===== config.mk =====
export PLATFORM = asap7
export DESIGN_NAME = glitch_sweep_sequencer
export DESIGN_NICKNAME = d
export VERILOG_FILES = /design/src/rtl/glitch_sweep_sequencer.sv
export SDC_FILE = /design/constraint.sdc
export NUM_CORES = 1
export LEC_CHECK = 0
export BUFFER_PORTS_ARGS = -buffer_cell BUFx3_ASAP7_75t_R
export CAP_MARGIN = 20
export CORE_MARGIN = 1
export CORE_UTILIZATION = 50
export CORNER = BC
export DETAILED_ROUTE_END_ITERATION = 10
export PLACE_DENSITY = 0.7
export SKIP_LAST_GASP = 1
export SYNTH_ARGS = -nofsm -noshare
export SYNTH_HDL_FRONTEND = slang
export SYNTH_SLANG_ARGS = --single-unit

===== constraint.sdc =====
# times in ps, capacitances in fF
create_clock -name clk -period 1280 [get_ports clk]
set_clock_uncertainty 10 [all_clocks]
set_input_delay 64 -clock clk [delete_from_list [all_inputs] [get_ports clk]]
set_output_delay 64 -clock clk [all_outputs]
set_load 1 [all_outputs]

===== src/rtl/glitch_sweep_sequencer.sv =====
// Glitch sweep sequencer: walks a (delay, width) grid with repeats, firing the glitch engine once per attempt.
// Optional macro SWEEP_STOP_ON_HIT_EN: a hit seen in WAIT_DONE/SETTLE ends the sweep at the hitting point.
module glitch_sweep_sequencer #(
  parameter int SETTLE_W = 16
) (
  input  logic                clk,
  input  logic                rst,
  input  logic                start_i,
  input  logic                abort_i,
  input  logic [15:0]         delay_start_i,
  input  logic [15:0]         delay_stop_i,
  input  logic [7:0]          delay_step_i,
  input  logic [7:0]          width_start_i,
  input  logic [7:0]          width_stop_i,
  input  logic [7:0]          width_step_i,
  input  logic [7:0]          repeats_i,
  input  logic [SETTLE_W-1:0] settle_i,
  input  logic                engine_busy_i,
  input  logic                hit_i,
  output logic [15:0]         delay_o,
  output logic [7:0]          width_o,
  output logic                fire_o,
  output logic                running_o,
  output logic                done_o,
  output logic                timeout_o,
  output logic [23:0]         attempts_o
);

  typedef enum logic [2:0] {
    IDLE, ISSUE, WAIT_BUSY, WAIT_DONE, SETTLE, ADVANCE
  } state_t;

  state_t state_q, state_d;

  logic [15:0]         dstart_q, dstart_d, dstop_q, dstop_d;
  logic [7:0]          dstep_q, dstep_d;
  logic [7:0]          wstart_q, wstart_d, wstop_q, wstop_d, wstep_q, wstep_d;
  logic [7:0]          reps_q, reps_d;
  logic [SETTLE_W-1:0] settle_q, settle_d;

  logic [15:0]         delay_q, delay_d;
  logic [7:0]          width_q, width_d;
  logic                done_q, done_d, timeout_q, timeout_d;
  logic [23:0]         attempts_q, attempts_d;
  logic [7:0]          rep_cnt_q, rep_cnt_d;
  logic [2:0]          wait_cnt_q, wait_cnt_d;
  logic [SETTLE_W-1:0] settle_cnt_q, settle_cnt_d;

  logic [7:0]  dstep_eff, wstep_eff, reps_eff;
  logic [16:0] delay_sum;
  logic [8:0]  width_sum;

`ifndef SWEEP_STOP_ON_HIT_EN
  logic unused_hit;
  assign unused_hit = hit_i;
`endif

  // Zero step/repeat values are treated as 1; sums are one bit wider so overflow reads as "past stop".
  assign dstep_eff = (dstep_q == '0) ? 8'd1 : dstep_q;
  assign wstep_eff = (wstep_q == '0) ? 8'd1 : wstep_q;
  assign reps_eff  = (reps_q  == '0) ? 8'd1 : reps_q;
  assign delay_sum = {1'b0, delay_q} + {9'd0, dstep_eff};
  assign width_sum = {1'b0, width_q} + {1'b0, wstep_eff};

  always_comb begin
    state_d      = state_q;
    dstart_d     = dstart_q;
    dstop_d      = dstop_q;
    dstep_d      = dstep_q;
    wstart_d     = wstart_q;
    wstop_d      = wstop_q;
    wstep_d      = wstep_q;
    reps_d       = reps_q;
    settle_d     = settle_q;
    delay_d      = delay_q;
    width_d      = width_q;
    done_d       = done_q;
    timeout_d    = timeout_q;
    attempts_d   = attempts_q;
    rep_cnt_d    = rep_cnt_q;
    wait_cnt_d   = wait_cnt_q;
    settle_cnt_d = settle_cnt_q;

    case (state_q)
      IDLE: begin
        if (start_i && !abort_i) begin
          dstart_d   = delay_start_i;
          dstop_d    = delay_stop_i;
          dstep_d    = delay_step_i;
          wstart_d   = width_start_i;
          wstop_d    = width_stop_i;
          wstep_d    = width_step_i;
          reps_d     = repeats_i;
          settle_d   = settle_i;
          delay_d    = delay_start_i;
          width_d    = width_start_i;
          attempts_d = '0;
          done_d     = 1'b0;
          timeout_d  = 1'b0;
          rep_cnt_d  = '0;
          state_d    = ISSUE;
        end
      end
      ISSUE: begin
        if (attempts_q != '1) attempts_d = attempts_q + 24'd1;
        wait_cnt_d = '0;
        state_d    = WAIT_BUSY;
      end
      WAIT_BUSY: begin
        if (engine_busy_i) begin
          state_d = WAIT_DONE;
        end else if (wait_cnt_q == 3'd7) begin
          timeout_d    = 1'b1;
          settle_cnt_d = '0;
          state_d      = SETTLE;
        end else begin
          wait_cnt_d = wait_cnt_q + 3'd1;
        end
      end
      WAIT_DONE: begin
        if (!engine_busy_i) begin
          settle_cnt_d = '0;
          state_d      = SETTLE;
        end
      end
      SETTLE: begin
        if (settle_cnt_q >= settle_q) state_d = ADVANCE;
        else settle_cnt_d = settle_cnt_q + 1'b1;
      end
      ADVANCE: begin
        if ({1'b0, rep_cnt_q} + 9'd1 < {1'b0, reps_eff}) begin
          rep_cnt_d = rep_cnt_q + 8'd1;
          state_d   = ISSUE;
        end else begin
          rep_cnt_d = '0;
          if (delay_sum > {1'b0, dstop_q}) begin
            // Exhaustion leaves delay/width at the last point issued.
            if (width_sum > {1'b0, wstop_q}) begin
              done_d  = 1'b1;
              state_d = IDLE;
            end else begin
              delay_d = dstart_q;
              width_d = width_sum[7:0];
              state_d = ISSUE;
            end
          end else begin
            delay_d = delay_sum[15:0];
            state_d = ISSUE;
          end
        end
      end
      default: state_d = IDLE;
    endcase

`ifdef SWEEP_STOP_ON_HIT_EN
    if (hit_i && (state_q == WAIT_DONE || state_q == SETTLE)) begin
      done_d  = 1'b1;
      state_d = IDLE;
    end
`endif

    if (abort_i && state_q != IDLE) begin
      done_d  = done_q;
      state_d = IDLE;
    end
  end

  always_ff @(posedge clk) begin
    if (rst) begin
      state_q      <= IDLE;
      dstart_q     <= '0;
      dstop_q      <= '0;
      dstep_q      <= '0;
      wstart_q     <= '0;
      wstop_q      <= '0;
      wstep_q      <= '0;
      reps_q       <= '0;
      settle_q     <= '0;
      delay_q      <= '0;
      width_q      <= '0;
      done_q       <= 1'b0;
      timeout_q    <= 1'b0;
      attempts_q   <= '0;
      rep_cnt_q    <= '0;
      wait_cnt_q   <= '0;
      settle_cnt_q <= '0;
    end else begin
      state_q      <= state_d;
      dstart_q     <= dstart_d;
      dstop_q      <= dstop_d;
      dstep_q      <= dstep_d;
      wstart_q     <= wstart_d;
      wstop_q      <= wstop_d;
      wstep_q      <= wstep_d;
      reps_q       <= reps_d;
      settle_q     <= settle_d;
      delay_q      <= delay_d;
      width_q      <= width_d;
      done_q       <= done_d;
      timeout_q    <= timeout_d;
      attempts_q   <= attempts_d;
      rep_cnt_q    <= rep_cnt_d;
      wait_cnt_q   <= wait_cnt_d;
      settle_cnt_q <= settle_cnt_d;
    end
  end

  assign delay_o    = delay_q;
  assign width_o    = width_q;
  assign fire_o     = (state_q == ISSUE);
  assign running_o  = (state_q != IDLE);
  assign done_o     = done_q;
  assign timeout_o  = timeout_q;
  assign attempts_o = attempts_q;

endmodule


==> out/qor.csv <==
metric,value,unit
status,finished clean,
cts.sinks,160,
chipWidth,19.0,um
finalCriticalPeriod,528,ps
syn_to_final_growth,12.7,%
grt_pass1_wl,4.68,mm
drive_gt1_share,39.7,%
p_leak,108,nW
cp_slowest_cell,DFFHQNx1,
numCtsBuffers,17,
worstPathRequired,1329,ps
r2r_slack,752,ps
hpwl,2.09,mm
worst-path-max-fanout,30,
grt_max_degree,114,
pwr_density_cell,5380,nW/um2
die_area,363,um2
crit_type,register to register,
end_kind,register,
fin_crit_sh,41.2,%
setup_tns,0,ps
path_common_cell,OR3x1,
syn_area_per_cell,0.126,um2
ys_seq_area_share,32.1,%
postCtsSetupRepairBufs,0,
drt_pass1_iterations,4,
port_buffers,144,
nets,1346,
holdWs,7.71,ps
synthArstFlopShare,0,%
dr_total_vias,10746,
netlist_instances,1153,
grt_pass1_vias,9715,
whs_path_depth,2,
gr-total-overflow,0,
synth_cell_type_count,45,
clk_path_buf_depth,2,
seqPwrFrac,32.8,%
yosys_warnings,1,
p_sw_share,34.7,%
pwr-share-clk,25.5,%
rows,62,
max_freq,1.90,GHz
ioPinCount,146,
vdd_drop_max,2.03,mV
grt_usage,9.81,%
power.switching,0.000305,W
avgRoutedWirePerCell,2.12,um
cpPeakStageDelay,61,ps
synthesis.area,145,um2
p_comb_share,41.6,%
start_util,51.0,%
finalHoldViolations,0,
hp-class,primary input to register,
critPathBufInv,1,
drc_errors,0,
hp-start,width_step_i[1],
cts_tree,built,
power,0.000881,W
root_buffer,BUFx4,
p_int,0.000576,W
cp_cell_sequence,XNOR2x1 -> OR4x1 -> AO221x1 -> OA211x2 -> OR3x1 -> FAx1 -> INVx1 -> OR5x1 -> OR3x1 -> AOI21x1 -> AO211x2 -> AO21x2 -> NOR3x1 -> AO21x1,
cts_hold_buf,0,
critPathTopFamily,compound AO/OA/AOI/OAI gates,
insertion_delay,64,ps
layout_common_cells,"DFFHQNx1 (160), BUFx3 (147), NAND2x1 (133), INVx1 (131), OA211x2 (113)",
relSlewSlack,45.6,%
num_antenna_cells,0,
synth-main-ff-cell,DFFHQNx1,
r2r_start,dstep_q[5]$_SDFFE_PP0P_,
worstMarginPinSlew,174,ps
synth_nets,1251,
globalplace.congestion,0.557,
final_common_cell,DFFHQNx1,
r2r-end,delay_o[9]$_SDFFE_PP0P_,
drv_slew,0,
whs_endpoint,wstep_q[1]$_SDFFE_PP0P_,
cp-start-kind,register,
setup_viol,0,
reg2reg_depth,14,
drt_iter0_drc,204,
post_drt_via_cell_ratio,7.76,
ys_seq_elements,160,
maxCapViolCount,0,
ant_nets,0,
wl,2.94,mm
clk_pin_slew,15,ps
rsz0062_at_grt,false,
crit_arrival,577,ps
cts_resized,0,
core_region_area,285,um2
die_h,19.0,um
htreeDepth,4,
## cells by family after synthesis
kind of cell / share of synthesized area, %
buffers and inverters: 7.94
AO/OA/AOI/OAI: 26.5
XOR/XNOR: 6.32
AND/OR/NAND/NOR: 24.3
adder cells (fa/ha/maj): 2.82
flip-flops: 32.1
## synth_stat cells (all sizes together), types with 2 or more instances
master | number | area [um2]
MAJ | 25 | 3.28
INV | 133 | 5.83
FA | 4 | 0.816
XOR2 | 21 | 3.37
AO22 | 3 | 0.394
AND2 | 33 | 2.89
AO21 | 60 | 5.26
OR2 | 31 | 2.71
AO33 | 4 | 0.583
NAND2 | 134 | 11.8
AOI21 | 31 | 3.62
AO211 | 3 | 0.700
AOI211 | 10 | 1.75
NOR3 | 4 | 0.642
OA211 | 113 | 13.2
OR5 | 5 | 0.583
OR3 | 42 | 3.67
OA31 | 14 | 3.06
OR4 | 22 | 2.25
OA21 | 29 | 2.96
OAI21 | 11 | 1.28
OAI22 | 7 | 1.02
XNOR2 | 36 | 5.82
AO31 | 4 | 0.933
AO221 | 12 | 1.75
NAND3 | 3 | 0.481
OA22 | 3 | 0.437
NOR2 | 24 | 2.10
AND4 | 20 | 2.04
AOI22 | 3 | 0.437
AND5 | 2 | 0.233
DFFHQN | 160 | 46.7
AO32 | 4 | 0.467
AND3 | 68 | 5.95
BUF | 72 | 5.70
## through the flow
| step | worst slack, ps | cells | utilization, % | area, um2 |
|---|---|---|---|---|
| floorplan | 820 | 1153 | - | 145 |
| global placement | 766 | 1352 | 54.8 | 156 |
| detailed placement | 763 | 1352 | 54.8 | 156 |
| CTS | 763 | 1384 | 57.4 | 163 |
| global route | 740 | 1385 | 57.5 | 164 |
| finish | 752 | 1385 | 57.5 | 164 |
## worst max-delay path by stage
| stage | from | slack, ps | endpoint | cells past startpoint |
|---|---|---|---|---|
| 3_3_place_gp | dstep_q[5]$_SDFFE_PP0P_ | 766 | delay_o[9]$_SDFFE_PP0P_ | 14 |
| 2_1_floorplan | dstep_q[7]$_SDFFE_PP0P_ | 820 | delay_o[0]$_SDFFE_PP0P_ | 16 |
| 6_report | dstep_q[5]$_SDFFE_PP0P_ | 752 | delay_o[9]$_SDFFE_PP0P_ | 14 |
| 3_5_place_dp | dstep_q[5]$_SDFFE_PP0P_ | 763 | delay_o[9]$_SDFFE_PP0P_ | 14 |
| 5_1_grt | dstep_q[7]$_SDFFE_PP0P_ | 740 | delay_o[9]$_SDFFE_PP0P_ | 14 |
| 4_1_cts | dstep_q[7]$_SDFFE_PP0P_ | 763 | delay_o[9]$_SDFFE_PP0P_ | 14 |
## power groups by stage
stage               sequential (W)  combinational [W]  clock [W]
floorplan                 0.000281           0.000334          0
global placement          0.000295           0.000366          0
detailed placement        0.000295           0.000368          0
CTS                       0.000289           0.000369   0.000226
global route              0.000292           0.000383   0.000233
finish                    0.000289           0.000367   0.000225
## flip-flops by register name, summed over array words and instances, names as in the netlist
signal / count
wstop_q: 8
dstop_q: 16
dstart_q: 16
reps_q: 8
width_o: 8
wait_cnt_q: 3
state_q: 3
delay_o: 16
attempts_o: 24
dstep_q: 8
done_o: 1
timeout_o: 1
settle_q: 16
rep_cnt_q: 8
wstep_q: 8
settle_cnt_q: 16
## cell type report
cell class / instances / area, um2
clock buffer: 25 / 6.05
sequential: 160 / 46.7
inverter: 133 / 5.85
tap: 124 / 3.62
timing repair buffer: 148 / 13.2
fill: 1546 / 121
multi-input combinational: 788 / 87.1
clock inverter: 7 / 1.21
## per-layer routing
layer  routed length [um]  share of wire [%]  global-route usage, %
M7                      0                  0                      0
M6                      0                  0                      0
M5                     96                3.3                   2.97
M4                    244                8.3                   2.59
M3                   1380                 47                   18.7
M2                   1220                 42                   23.8
(Power assumes the default switching activity.)
